--- config.mk ---
export PLATFORM = asap7
export DESIGN_NAME = seven_seg_scan_decoder
export DESIGN_NICKNAME = d
export VERILOG_FILES = /design/src/rtl/seven_seg_pkg.sv /design/src/rtl/seven_seg_glyph_decode.sv /design/src/rtl/seven_seg_scan_decoder.sv
export SDC_FILE = /design/constraint.sdc
export NUM_CORES = 1
export LEC_CHECK = 0
export BUFFER_PORTS_ARGS = -buffer_cell BUFx3_ASAP7_75t_R
export CAP_MARGIN = 20
export CORE_MARGIN = 1
export CORE_UTILIZATION = 25
export CORNER = BC
export CTS_BUF_LIST = BUFx8_ASAP7_75t_R BUFx16f_ASAP7_75t_R
export DETAILED_ROUTE_END_ITERATION = 8
export SYNTH_ARGS = -nofsm -noshare
export SYNTH_HDL_FRONTEND = slang
export SYNTH_SLANG_ARGS = --single-unit
--- constraint.sdc ---
# times in ps, capacitances in fF
create_clock -name clk_i -period 224 [get_ports clk_i]
set_clock_uncertainty 15 [all_clocks]
set_input_delay 22.4 -clock clk_i [delete_from_list [all_inputs] [get_ports clk_i]]
set_output_delay 22.4 -clock clk_i [all_outputs]
set_load 2 [all_outputs]
--- src/rtl/seven_seg_pkg.sv ---
// seven_seg_pkg: glyph, select-code and decoder-state definitions shared by the seven-segment driver and decoder
package seven_seg_pkg;
  localparam logic [7:0] GLYPH_L = 8'hC7;
  localparam logic [7:0] GLYPH_R = 8'hAF;
  localparam logic [7:0] GLYPH_B = 8'h83;
  localparam logic [7:0] GLYPH_F = 8'h8E;
  localparam logic [7:0] GLYPH_NIL = 8'hFF;
  localparam logic [3:0] SEL_LR = 4'b1110;
  localparam logic [3:0] SEL_FB = 4'b1101;
  localparam logic [3:0] SEL_OFF = 4'b1111;
  typedef enum logic [1:0] {IDLE, ACQUIRE, LOCKED} dec_state_e;
endpackage

--- src/rtl/seven_seg_glyph_decode.sv ---
// seven_seg_glyph_decode: maps one scan sample (sel_i, digit_i) to command bits_o {F,B,L,R} and flags illegal_o
module seven_seg_glyph_decode
  import seven_seg_pkg::*;
(
  input  logic [3:0] sel_i,
  input  logic [7:0] digit_i,
  output logic [3:0] bits_o,
  output logic       illegal_o
);
  logic lr, fb;
  assign lr = sel_i == SEL_LR;
  assign fb = sel_i == SEL_FB;
  assign bits_o = {fb && digit_i == GLYPH_F, fb && digit_i == GLYPH_B,
                   lr && digit_i == GLYPH_L, lr && digit_i == GLYPH_R};
  assign illegal_o = sel_i != SEL_OFF && bits_o == 4'b0;
endmodule

--- src/rtl/seven_seg_scan_decoder.sv ---
// seven_seg_scan_decoder: snoops the SEL/DIGIT scan bus (sel_i, digit_i) and publishes a window-debounced command_o with cmd_update_o, locked_o and err_count_o
module seven_seg_scan_decoder
  import seven_seg_pkg::*;
#(
  parameter int WINDOW = 2,
  parameter int STABLE_WINDOWS = 4
) (
  input  logic       clk_i,
  input  logic       rst_i,
  input  logic [3:0] sel_i,
  input  logic [7:0] digit_i,
  output logic [3:0] command_o,
  output logic       cmd_update_o,
  output logic       locked_o,
  output logic [7:0] err_count_o
);
  localparam int WW = WINDOW > 1 ? $clog2(WINDOW) : 1;
  localparam int SW = $clog2(STABLE_WINDOWS + 1);
  dec_state_e state_q, state_d;
  logic [WW-1:0] win_q, win_d;
  logic [SW-1:0] stab_q, stab_d, hits;
  logic [3:0] acc_q, acc_d, cand_q, cand_d, command_q, command_d, bits, wv;
  logic [7:0] err_q, err_d;
  logic upd_q, upd_d, illegal, win_end, stable;
  seven_seg_glyph_decode u_dec (
    .sel_i    (sel_i),
    .digit_i  (digit_i),
    .bits_o   (bits),
    .illegal_o(illegal)
  );
  assign win_end = win_q == WW'(WINDOW - 1);
  assign wv = acc_q | bits;
  assign hits = wv == cand_q ? (stab_q == SW'(STABLE_WINDOWS) ? stab_q : stab_q + 1'b1) : SW'(1);
  assign stable = hits == SW'(STABLE_WINDOWS);
  always_comb begin
    state_d = state_q;
    win_d = win_q;
    acc_d = acc_q;
    cand_d = cand_q;
    stab_d = stab_q;
    command_d = command_q;
    upd_d = 1'b0;
    err_d = illegal && err_q != 8'hFF ? err_q + 8'd1 : err_q;
    if (state_q == IDLE) begin
      state_d = ACQUIRE;
      win_d = '0;
      acc_d = '0;
    end else begin
      win_d = win_end ? '0 : win_q + 1'b1;
      acc_d = win_end ? 4'b0 : wv;
      if (win_end) begin
        cand_d = wv;
        stab_d = hits;
        state_d = stable ? LOCKED : ACQUIRE;
        command_d = stable ? wv : command_q;
        upd_d = stable && wv != command_q;
      end
    end
  end
  always_ff @(posedge clk_i or posedge rst_i) begin
    if (rst_i) begin
      state_q <= IDLE;
      win_q <= '0;
      acc_q <= '0;
      cand_q <= '0;
      stab_q <= '0;
      command_q <= '0;
      upd_q <= 1'b0;
      err_q <= '0;
    end else begin
      state_q <= state_d;
      win_q <= win_d;
      acc_q <= acc_d;
      cand_q <= cand_d;
      stab_q <= stab_d;
      command_q <= command_d;
      upd_q <= upd_d;
      err_q <= err_d;
    end
  end
  assign command_o = command_q;
  assign cmd_update_o = upd_q;
  assign locked_o = state_q == LOCKED;
  assign err_count_o = err_q;
endmodule

==> flow_summary.yaml, run 1 <==
outcome:
  status: "finished clean"
die:
  fp-row-count: 34
  die_x_um: 11.52
  io_pins: 28
  core-area_um2: 86.75
  start_util_pct: 26.12
  dieArea_um2: 132.7
  die_y_um: 11.52
global_route:
  grt_pass1_vias: 1495
  overflow: 0
  grt_pass1_wl_um: 678
  track_usage_pct: 3.837
  grt_max_degree: 28
pwr:
  power.internal_w: 0.0005651
  p_leak_nw: 16.49
  comb_power_share_pct: 51.1
  swShare_pct: 35.59
  seq_power_share_pct: 35.5
  power.density_mw_per_mm2: 29100
  p_clk_share_pct: 13.4
  p_switching_w: 0.0003123
  design_power_total_w: 0.0008774
  ir_worst_vdd_uv: 7518
timing:
  fmax_mhz: 4659
  setup_viol: 0
  slew_viol_final: 0
  relSlewSlack_pct: 78.68
  period_share_pct: 95.81
  rsz0062_at_grt: "false"
  finalHoldViolCount: 0
  tightest_slew_ps: 68.22
  fin_crit_ps: 214.6
  setup_slack_ps: 9.382
setup_path:
  required_ps: 232
  arrival_ps: 223
  worst-r2r-setup-slack_ps: 9
  cpPeakStageDelay_ps: 46
  r2r_start: "err_count_o[0]"
  worstPathMaxFanout: 5
  cp_common_cell: "OR4x1"
  worst_setup_path_start_kind: "flip-flop"
  worstPathCellList: "OR4x1 -> OR5x1 -> AND3x1 -> NAND2x2 -> OR4x1 -> XNOR2x2"
  r2r_end: "err_count_o[6]"
  r2r_cells: 6
  startpoint: "err_count_o[0]"
  crit_type: "flip-flop to flip-flop"
  crit_slowest_cell: "DFFASRHQNx1"
  crit_path_end_kind: "flip-flop"
drt:
  drt-total-wl_um: 412
  drt_pre_antenna_iters: 2
  wl_m2_um: 180
  drc: 0
  via_count: 1594
  drt_iter0_drc: 18
  viasPerCell: 5.422
  wl_m3_um: 189
  m4WireLength_um: 26
  drt.antenna.violating_nets: 0
  wire_per_inst_um: 1.401
synthesis:
  synth_area_leaders: "DFFASRHQNx1 (45%), XNOR2x2 (8.5%), INVx1 (5.2%)"
  synth_cell_types: 34
  yosys.area.top_type: "DFFASRHQNx1"
  yosysTopAreaCellShare_pct: 45.17
  syn_inst: 154
  synthSimpleGateAreaFrac_pct: 23.94
  netlist_area_um2: 22.66
  yosys.area_share.xor_xnor_pct: 9.266
  synth_comb_area_leader: "simple AND/OR/NAND/NOR gates"
  yosys_warnings: 1
  synthAdderAreaFrac_pct: 0
  seq_area_frac_synth_pct: 45.17
  ys.flop_type: "DFFASRHQNx1"
  synth-compound-area-share_pct: 14.93
  synth_seq_cells: 27
  syn_avg_cell_area_um2: 0.1471
  synthArstFlopShare_pct: 100.0
place:
  gp_congestion: 0.5110
  dp_cells: 289
  pre_cts_ws_ps: -7.388
  portBuffers: 27
  dpl.hpwl_um: 327.9
cells_and_area:
  final_cells: 294
  area_growth_pct: 33.08
  final_layout_size_suffix_gt1_share_pct: 38.05
  nets: 241
  n_antenna_cell: 0
cts:
  clk_latency_ps: 36
  ctsHtreeMaxLevel: 1
  numCtsBuffers: 3
  clockRootBuffer: "BUFx8"
  cts_tree: "done"
  clockBufferDepth: 2
  path_clk_slew_ps: 14
  cts_setup_buffers: 0
  cts.sinks: 27
flow_run:
  maxCapViolCount: 0
worst_hold_path:
  hold_class: "input pin to asynchronous set/reset pin"
[metrics by stage]
stage	instance area, µm²	setup TNS [ps]	utilization, %	hold WS, ps
3_3_place_gp	29.45	-14.46	33.95	24.64
3_5_place_dp	29.45	-24.08	33.95	25.14
2_1_floorplan	23.79	0	-	23.01
6_report	30.15	0	34.76	2.057
4_1_cts	30.09	0	34.69	5.439
5_1_grt	30.15	0	34.76	5.484
[cells in the mapped netlist, types with 2 or more instances]
library cell / n
AOI21x1: 7
AO21x2: 2
NOR2x1: 6
OR2x2: 2
AND3x1: 8
AND4x1: 3
OR4x1: 6
OR3x1: 5
NAND3x1: 2
XNOR2x2: 12
AND2x2: 3
OR4x2: 2
OAI21x1: 3
DFFASRHQNx1: 27
INVx1: 27
AO21x1: 6
BUFx2: 2
NAND2x1: 8
OA31x2: 2
OA21x2: 6
OR5x1: 2
[layout by cell type, fill, tap and decap left out, types with 5 or more instances in the layout]
| master | synthesis | routed |
|---|---|---|
| BUFx3 | 0 | 42 |
| INVx1 | 27 | 28 |
| DFFASRHQNx1 | 27 | 27 |
| TIEHIx1 | 1 | 27 |
| XNOR2x2 | 12 | 12 |
| AND3x1 | 8 | 8 |
| AOI21x1 | 7 | 7 |
| NAND2x1 | 8 | 7 |
| OA21x2 | 6 | 6 |
| AO21x1 | 6 | 6 |
| OR4x1 | 6 | 6 |
| NOR2x1 | 6 | 6 |
| OR3x1 | 5 | 5 |
[critical path: cells and delay by family, from the launching register on]
kind             cells  cell delay (ps)
flip-flops           1               46
XOR/XNOR             1               22
AND/OR/NAND/NOR      5              119
[sequential cells by signal, summed over array words and instances (netlist names)]
| name | flops |
|---|---|
| acc_q | 4 |
| cand_q | 4 |
| cmd_update_o | 1 |
| command_o | 4 |
| err_count_o | 8 |
| stab_q | 3 |
| state_q | 2 |
| win_end | 1 |
[what timing repair did]
item,4_1_cts,5_1_grt
hold buffers,1,0
endpoints found under the setup margin,0,1
hold endpoints to repair,27,0
gates resized for setup,0,1
[layout make-up]
type / count / area [µm²]
Clock inverter: 1 / 0.04374
Tie cell: 27 / 1.181
Timing Repair Buffer: 45 / 4.039
Sequential cell: 27 / 10.24
Inverter: 27 / 1.181
Fill cell: 435 / 56.60
Clock buffer: 3 / 0.5249
Tap cell: 68 / 1.983
Multi-Input combinational cell: 96 / 10.96
[cells by family after synthesis]
kind of cell	Yosys count
AND/OR/NAND/NOR	54
buffers and inverters	30
AO/OA/AOI/OAI	29
flip-flops	27
XOR/XNOR	13
other	1
[power by group through the flow]
stage                     Sequential, W  Combinational [W]  Clock (W)
after detailed placement       0.000315           0.000452          0
after global placement         0.000315           0.000447          0
after CTS                      0.000312           0.000453   0.000120
after floorplan                0.000315           0.000334          0
final                          0.000311           0.000448   0.000118
after global routing           0.000316           0.000468   0.000124
[per-layer routing]
layer | share of wire [%] | GRT usage, % | vias up
M6 | 0 | 0 | 0
M4 | 6.3 | 1.405 | 14
M3 | 46 | 7.063 | 57
M2 | 44 | 9.141 | 895
M1 | - | - | 628
M7 | 0 | 0 | -
M5 | 3.6 | 1.236 | 0
[how the worst max path moves through the flow]
| stage | end | cells after the start |
|---|---|---|
| 2_1_floorplan | err_count_o[6] | 6 |
| 5_1_grt | err_count_o[6] | 6 |
| 4_1_cts | err_count_o[6] | 6 |
| 6_report | err_count_o[6] | 6 |
| 3_3_place_gp | command_o[3] | 9 |
| 3_5_place_dp | command_o[3] | 9 |
Power figures use the tool's default switching activity.
==> inputs of run 2 (changes only) <==
--- a/config.mk
+++ b/config.mk
@@ -8,10 +8,13 @@
 export BUFFER_PORTS_ARGS = -buffer_cell BUFx3_ASAP7_75t_R
 export CAP_MARGIN = 20
 export CORE_MARGIN = 1
-export CORE_UTILIZATION = 25
+export CORE_UTILIZATION = 51
 export CORNER = BC
 export CTS_BUF_LIST = BUFx8_ASAP7_75t_R BUFx16f_ASAP7_75t_R
 export DETAILED_ROUTE_END_ITERATION = 8
+export PLACE_DENSITY = 0.77
 export SYNTH_ARGS = -nofsm -noshare
 export SYNTH_HDL_FRONTEND = slang
+export SYNTH_HIERARCHICAL = 1
+export SYNTH_MINIMUM_KEEP_SIZE = 0
 export SYNTH_SLANG_ARGS = --single-unit
==> flow_summary.yaml, run 2 <==
synthesis:
  syn_inst: 171
  ys.flop_type: "DFFASRHQNx1"
  synth.top_cells.by_count: "INVx1 (41), DFFASRHQNx1 (27), OA21x2 (13)"
  synth.most_common_cell: "INVx1"
  netlist_area_um2: 23.90
  syn_avg_cell_area_um2: 0.1397
  seq_area_frac_synth_pct: 42.83
  synth_cell_types: 33
  yosysTopAreaCellShare_pct: 42.83
  synth_area_leaders: "DFFASRHQNx1 (43%), INVx1 (7.5%), OA21x2 (5.6%)"
  yosys.area.top_type: "DFFASRHQNx1"
  synthArstFlopShare_pct: 100.0
  yosys_warnings: 33
  synth_seq_cells: 27
setup_path:
  crit_path_end_kind: "flip-flop"
  required_ps: 230
  worstPathMaxFanout: 6
  arrival_ps: 213
  r2r_cells: 6
  r2r_end: "cmd_update_o"
  worst_setup_path_start_kind: "input pin"
  worst-r2r-setup-slack_ps: 18
  cp_common_cell: "BUFx3"
  crit_slowest_cell: "AND4x1"
  cpPeakStageDelay_ps: 33
  worstPathCellList: "BUFx3 -> AND2x4 -> AND5x2 -> AND4x2 -> OR3x1 -> AND4x1 -> BUFx3 -> AO31x2 -> OA21x2"
  r2r_start: "stab_q[0]"
  startpoint: "sel_i[3]"
  crit_type: "input pin to flip-flop"
cells_and_area:
  area_growth_pct: 27.76
  nFillCells: 254
  final_common_cell: "BUFx3"
  final_layout_size_suffix_gt1_share_pct: 41.74
  layout_common_cells: "BUFx3 (43), INVx1 (42), DFFASRHQNx1 (27), TIEHIx1 (27), OA21x2 (13)"
  n_antenna_cell: 0
  multi_input_area_um2: 11.21
  largest_reg_flops: 8
  fin_util_pct: 66.48
  ff_latch_area_um2: 10.24
  final_cells: 292
  nets: 257
drt:
  drc: 0
  drt-total-wl_um: 399
  wire_per_inst_um: 1.366
  drt_iter0_drc: 15
  drt_pre_antenna_iters: 4
  via_count: 1678
  drt.antenna.violating_nets: 0
  viasPerCell: 5.747
timing:
  setup_viol: 0
  slew_viol_final: 0
  tightest_slew_ps: 92.25
  finalHoldViolCount: 0
  period_share_pct: 92.04
  relSlewSlack_pct: 71.17
  fin_crit_ps: 206.2
  rsz0062_at_grt: "false"
  fmax_mhz: 4850
  setup_slack_ps: 17.82
die:
  io_pins: 28
  start_util_pct: 52.03
  dieArea_um2: 78.23
  core-area_um2: 45.93
  fp-row-count: 25
  die_y_um: 8.845
  die_x_um: 8.845
cts:
  clockBufferDepth: 2
  numCtsBuffers: 3
  path_clk_slew_ps: 13
  ctsHtreeMaxLevel: 1
  post_cts_resized: 0
  cts_tree: "done"
  cts.sinks: 27
  clk_latency_ps: 35
  clockRootBuffer: "BUFx8"
flow_run:
  maxCapViolCount: 0
worst_hold_path:
  hold_class: "input pin to asynchronous set/reset pin"
global_route:
  track_usage_pct: 6.859
  grt_max_degree: 16
  overflow: 0
  grt_pass1_wl_um: 684
  grt_pass1_vias: 1660
outcome:
  status: "finished clean"
place:
  gp_congestion: 0.5113
  portBuffers: 27
  pre_cts_ws_ps: -17.57
  dp_cells: 287
  dpl.hpwl_um: 328.2
pwr:
  ir_worst_vdd_uv: 6756
  power.density_mw_per_mm2: 31510
  p_leak_nw: 17.11
## run 2: changes by cell type after synthesis, sizes merged, moves of 4 or more
| cell | before | now |
|---|---|---|
| NOR2 | 7 | 2 |
| AND4 | 3 | 12 |
| OA21 | 6 | 13 |
| OR3 | 6 | 14 |
| OR4 | 8 | 1 |
| AOI21 | 7 | 0 |
| AND2 | 4 | 13 |
| XNOR2 | 13 | 7 |
| INV | 27 | 42 |
| AND3 | 9 | 2 |
| AO31 | 0 | 4 |
## run 2: worst max-delay path: cells and delay by family
kind	cells	cell delay [ps]
compound gates	2	32
simple gates	5	121
buf+inv	2	34
## run 2: area by class of cell
cell class	count	share of cell area, %
multi-input combinational	97	36.72
sequential	27	33.52
timing repair buffer	45	13.04
inverter	42	6.208
tap	50	4.776
tie	27	3.868
clock buffer	3	1.719
clock inverter	1	0.1433
## run 2: how the worst max path moves through the flow
stage | end | slack [ps]
after floorplan | stab_q[1] | 1
after global placement | command_o[3] | -17
after detailed placement | command_o[0] | -18
after CTS | command_o[0] | 18
after global routing | cmd_update_o | 14
final | command_o[0] | 18
## run 2: routing by layer
layer	routed length [µm]	track usage, %	share of wire (%)
M2	142	14.20	36
M3	201	14.33	50
M4	34	1.597	8.5
M5	21	3.181	5.3
M6	0	0	0
M7	0	0	0
## run 2: power breakdown
| part | switching, W | total (W) | internal [W] |
|---|---|---|---|
| sequential | 0.0000557 | 0.000311 | 0.000256 |
| combinational | 0.000241 | 0.000535 | 0.000294 |
| clock | 0.0000537 | 0.000116 | 0.0000621 |
## run 2: kinds of logic after synthesis
logic type | share of synthesized area (%)
compound gates | 17.02
xor+xnor | 4.759
buf+inv | 10.07
flops | 42.83
other cells | 0.1830
simple gates | 25.14
## run 2: per-stage QoR
stage                     hold WS, ps  setup TNS [ps]  area [µm²]  total power (W)
final                           1.781               0       30.53        0.0009619
after detailed placement        25.17          -123.7       29.89        0.0008503
after global routing            3.390               0       30.53        0.0009958
after floorplan                 22.87               0       25.03        0.0007457
after global placement          24.48          -119.5       29.89        0.0008459
after CTS                       2.766               0       30.53        0.0009672
## run 2: repair_timing
item | 4_1_cts | 5_1_grt
setup buffers | 0 | 0
hold endpoints to repair | 14 | 0
hold buffers | 1 | 0
==> inputs of run 3 (changes only) <==
--- a/config.mk
+++ b/config.mk
@@ -8,11 +8,10 @@
 export BUFFER_PORTS_ARGS = -buffer_cell BUFx3_ASAP7_75t_R
 export CAP_MARGIN = 20
 export CORE_MARGIN = 1
-export CORE_UTILIZATION = 51
+export CORE_UTILIZATION = 28
 export CORNER = BC
 export CTS_BUF_LIST = BUFx8_ASAP7_75t_R BUFx16f_ASAP7_75t_R
 export DETAILED_ROUTE_END_ITERATION = 8
-export PLACE_DENSITY = 0.77
 export SYNTH_ARGS = -nofsm -noshare
 export SYNTH_HDL_FRONTEND = slang
 export SYNTH_HIERARCHICAL = 1
==> flow_summary.yaml, run 3 (synthesized netlist as in run 2, its figures left out) <==
outcome:
  status: "finished clean"
drt:
  drc: 0
  drt.antenna.violating_nets: 0
  drt_iter0_drc: 32
  m4WireLength_um: 31
  viasPerCell: 5.426
  drt_pre_antenna_iters: 2
  wl_m3_um: 215
  drt-total-wl_um: 430
  via_count: 1693
  highest_layer: "M5"
  wire_per_inst_um: 1.378
  wl_m2_um: 168
timing:
  period_share_pct: 93.22
  setup_tns_ps: 0
  rsz0062_at_grt: "false"
  fmax_mhz: 4789
  tightest_slew_ps: 66.22
  setup_viol: 0
  fin_crit_ps: 208.8
  slew_viol_final: 0
  finalHoldViolCount: 0
  relSlewSlack_pct: 79.31
cells_and_area:
  fin_util_pct: 38.32
  final_layout_size_suffix_gt1_share_pct: 42.68
  layout_common_cells: "BUFx3 (47), INVx1 (42), DFFASRHQNx1 (27), TIEHIx1 (27), OA21x2 (13)"
  n_antenna_cell: 0
  nFillCells: 409
  design_area_um2: 31.35
  nets: 261
  largest_reg_flops: 8
  final_common_cell: "BUFx3"
  area_growth_pct: 31.18
die:
  core-area_um2: 81.79
  dieArea_um2: 126.3
  fp-row-count: 33
  start_util_pct: 29.22
  die_x_um: 11.24
  io_pins: 28
  die_y_um: 11.24
place:
  place_area_um2: 30.71
  gp_congestion: 0.5147
  dpl.hpwl_um: 337.3
  portBuffers: 27
setup_path:
  crit_path_end_kind: "flip-flop"
  arrival_ps: 216
  worstPathMaxFanout: 7
  worst_setup_path_start_kind: "flip-flop"
  crit_type: "flip-flop to flip-flop"
  required_ps: 231
cts:
  cts_setup_buffers: 0
  clockRootBuffer: "BUFx8"
  numCtsBuffers: 3
  ctsHtreeMaxLevel: 1
  cts_tree: "done"
  clk_latency_ps: 36
  path_clk_slew_ps: 15
  cts.sinks: 27
  clockBufferDepth: 2
global_route:
  grt_max_degree: 28
  grt_pass1_vias: 1608
  track_usage_pct: 4.438
  overflow: 0
  grt_pass1_wl_um: 720
flow_run:
  maxCapViolCount: 0
pwr:
  power.density_mw_per_mm2: 31230
  ir_worst_vdd_uv: 7562
  p_leak_nw: 17.45
worst_hold_path:
  hold_class: "input pin to asynchronous set/reset pin"
==> run 3: cell count changes in the layout (fill, tap and decap cells not counted), sizes merged <==
cell | previous run | this run
BUF | 48 | 52
==> run 3: worst paths after layout <==
check,cells past startpoint,start,endpoint,slack (ps)
worst min register to register,1,err_count_o[7],err_count_o[7],25
worst max register to register,6,stab_q[0],cmd_update_o,15
min in group clk_i,1,err_count_o[7],err_count_o[7],25
max in group asynchronous,4,rst_i,command_o[2],173
worst max-delay path,6,stab_q[0],cmd_update_o,15
worst min-delay path,4,rst_i,err_count_o[6],2
==> run 3: worst max-delay path: stages, from the launching register on <==
cell	delay, ps
DFFASRHQNx1	55
INVx1	18
AO21x1	18
AND4x1	48
NAND3x2	15
BUFx3	17
NOR2x1	8
==> run 3: cell type report <==
type	count	area (µm²)	share of cell area [%]
flip-flops and latches	27	10.24	32.65
repair buffers	49	4.330	13.81
tie cells	27	1.181	3.767
multi-input cells	97	11.21	35.77
well taps	66	1.925	6.140
inverters	42	1.895	6.047
clock inverters	1	0.04374	0.1395
clock buffers	3	0.5249	1.674
==> run 3: what timing repair did <==
| action | in CTS | in global routing |
|---|---|---|
| hold buffers | 1 | 0 |
| resized for setup | 0 | 0 |
| hold endpoints to repair | 27 | 0 |
==> run 3: per-stage QoR <==
stage	total power, W	std cells	setup slack (ps)	hold WS, ps
CTS	0.0009850	312	16.65	6.272
finish	0.0009791	312	15.20	2.485
global placement	0.0008584	307	-17.52	24.17
global route	0.001013	312	10.74	7.324
detailed placement	0.0008651	307	-19.07	24.29
floorplan	0.0007457	197	1.496	22.87
==> run 3: metal layers <==
metal	vias to the layer above	GRT usage [%]
M7	-	0
M6	0	0
M5	0	1.240
M4	17	1.679
M3	66	8.962
M2	928	9.784
M1	682	-
==> run 3: report_power, final <==
part / switching, W / internal, W / leakage [nW] / total [W]
logic: 0.000246 / 0.000301 / 13.9 / 0.000547
clock network: 0.0000585 / 0.0000622 / 0.473 / 0.000121
registers: 0.0000554 / 0.000255 / 3.08 / 0.000311
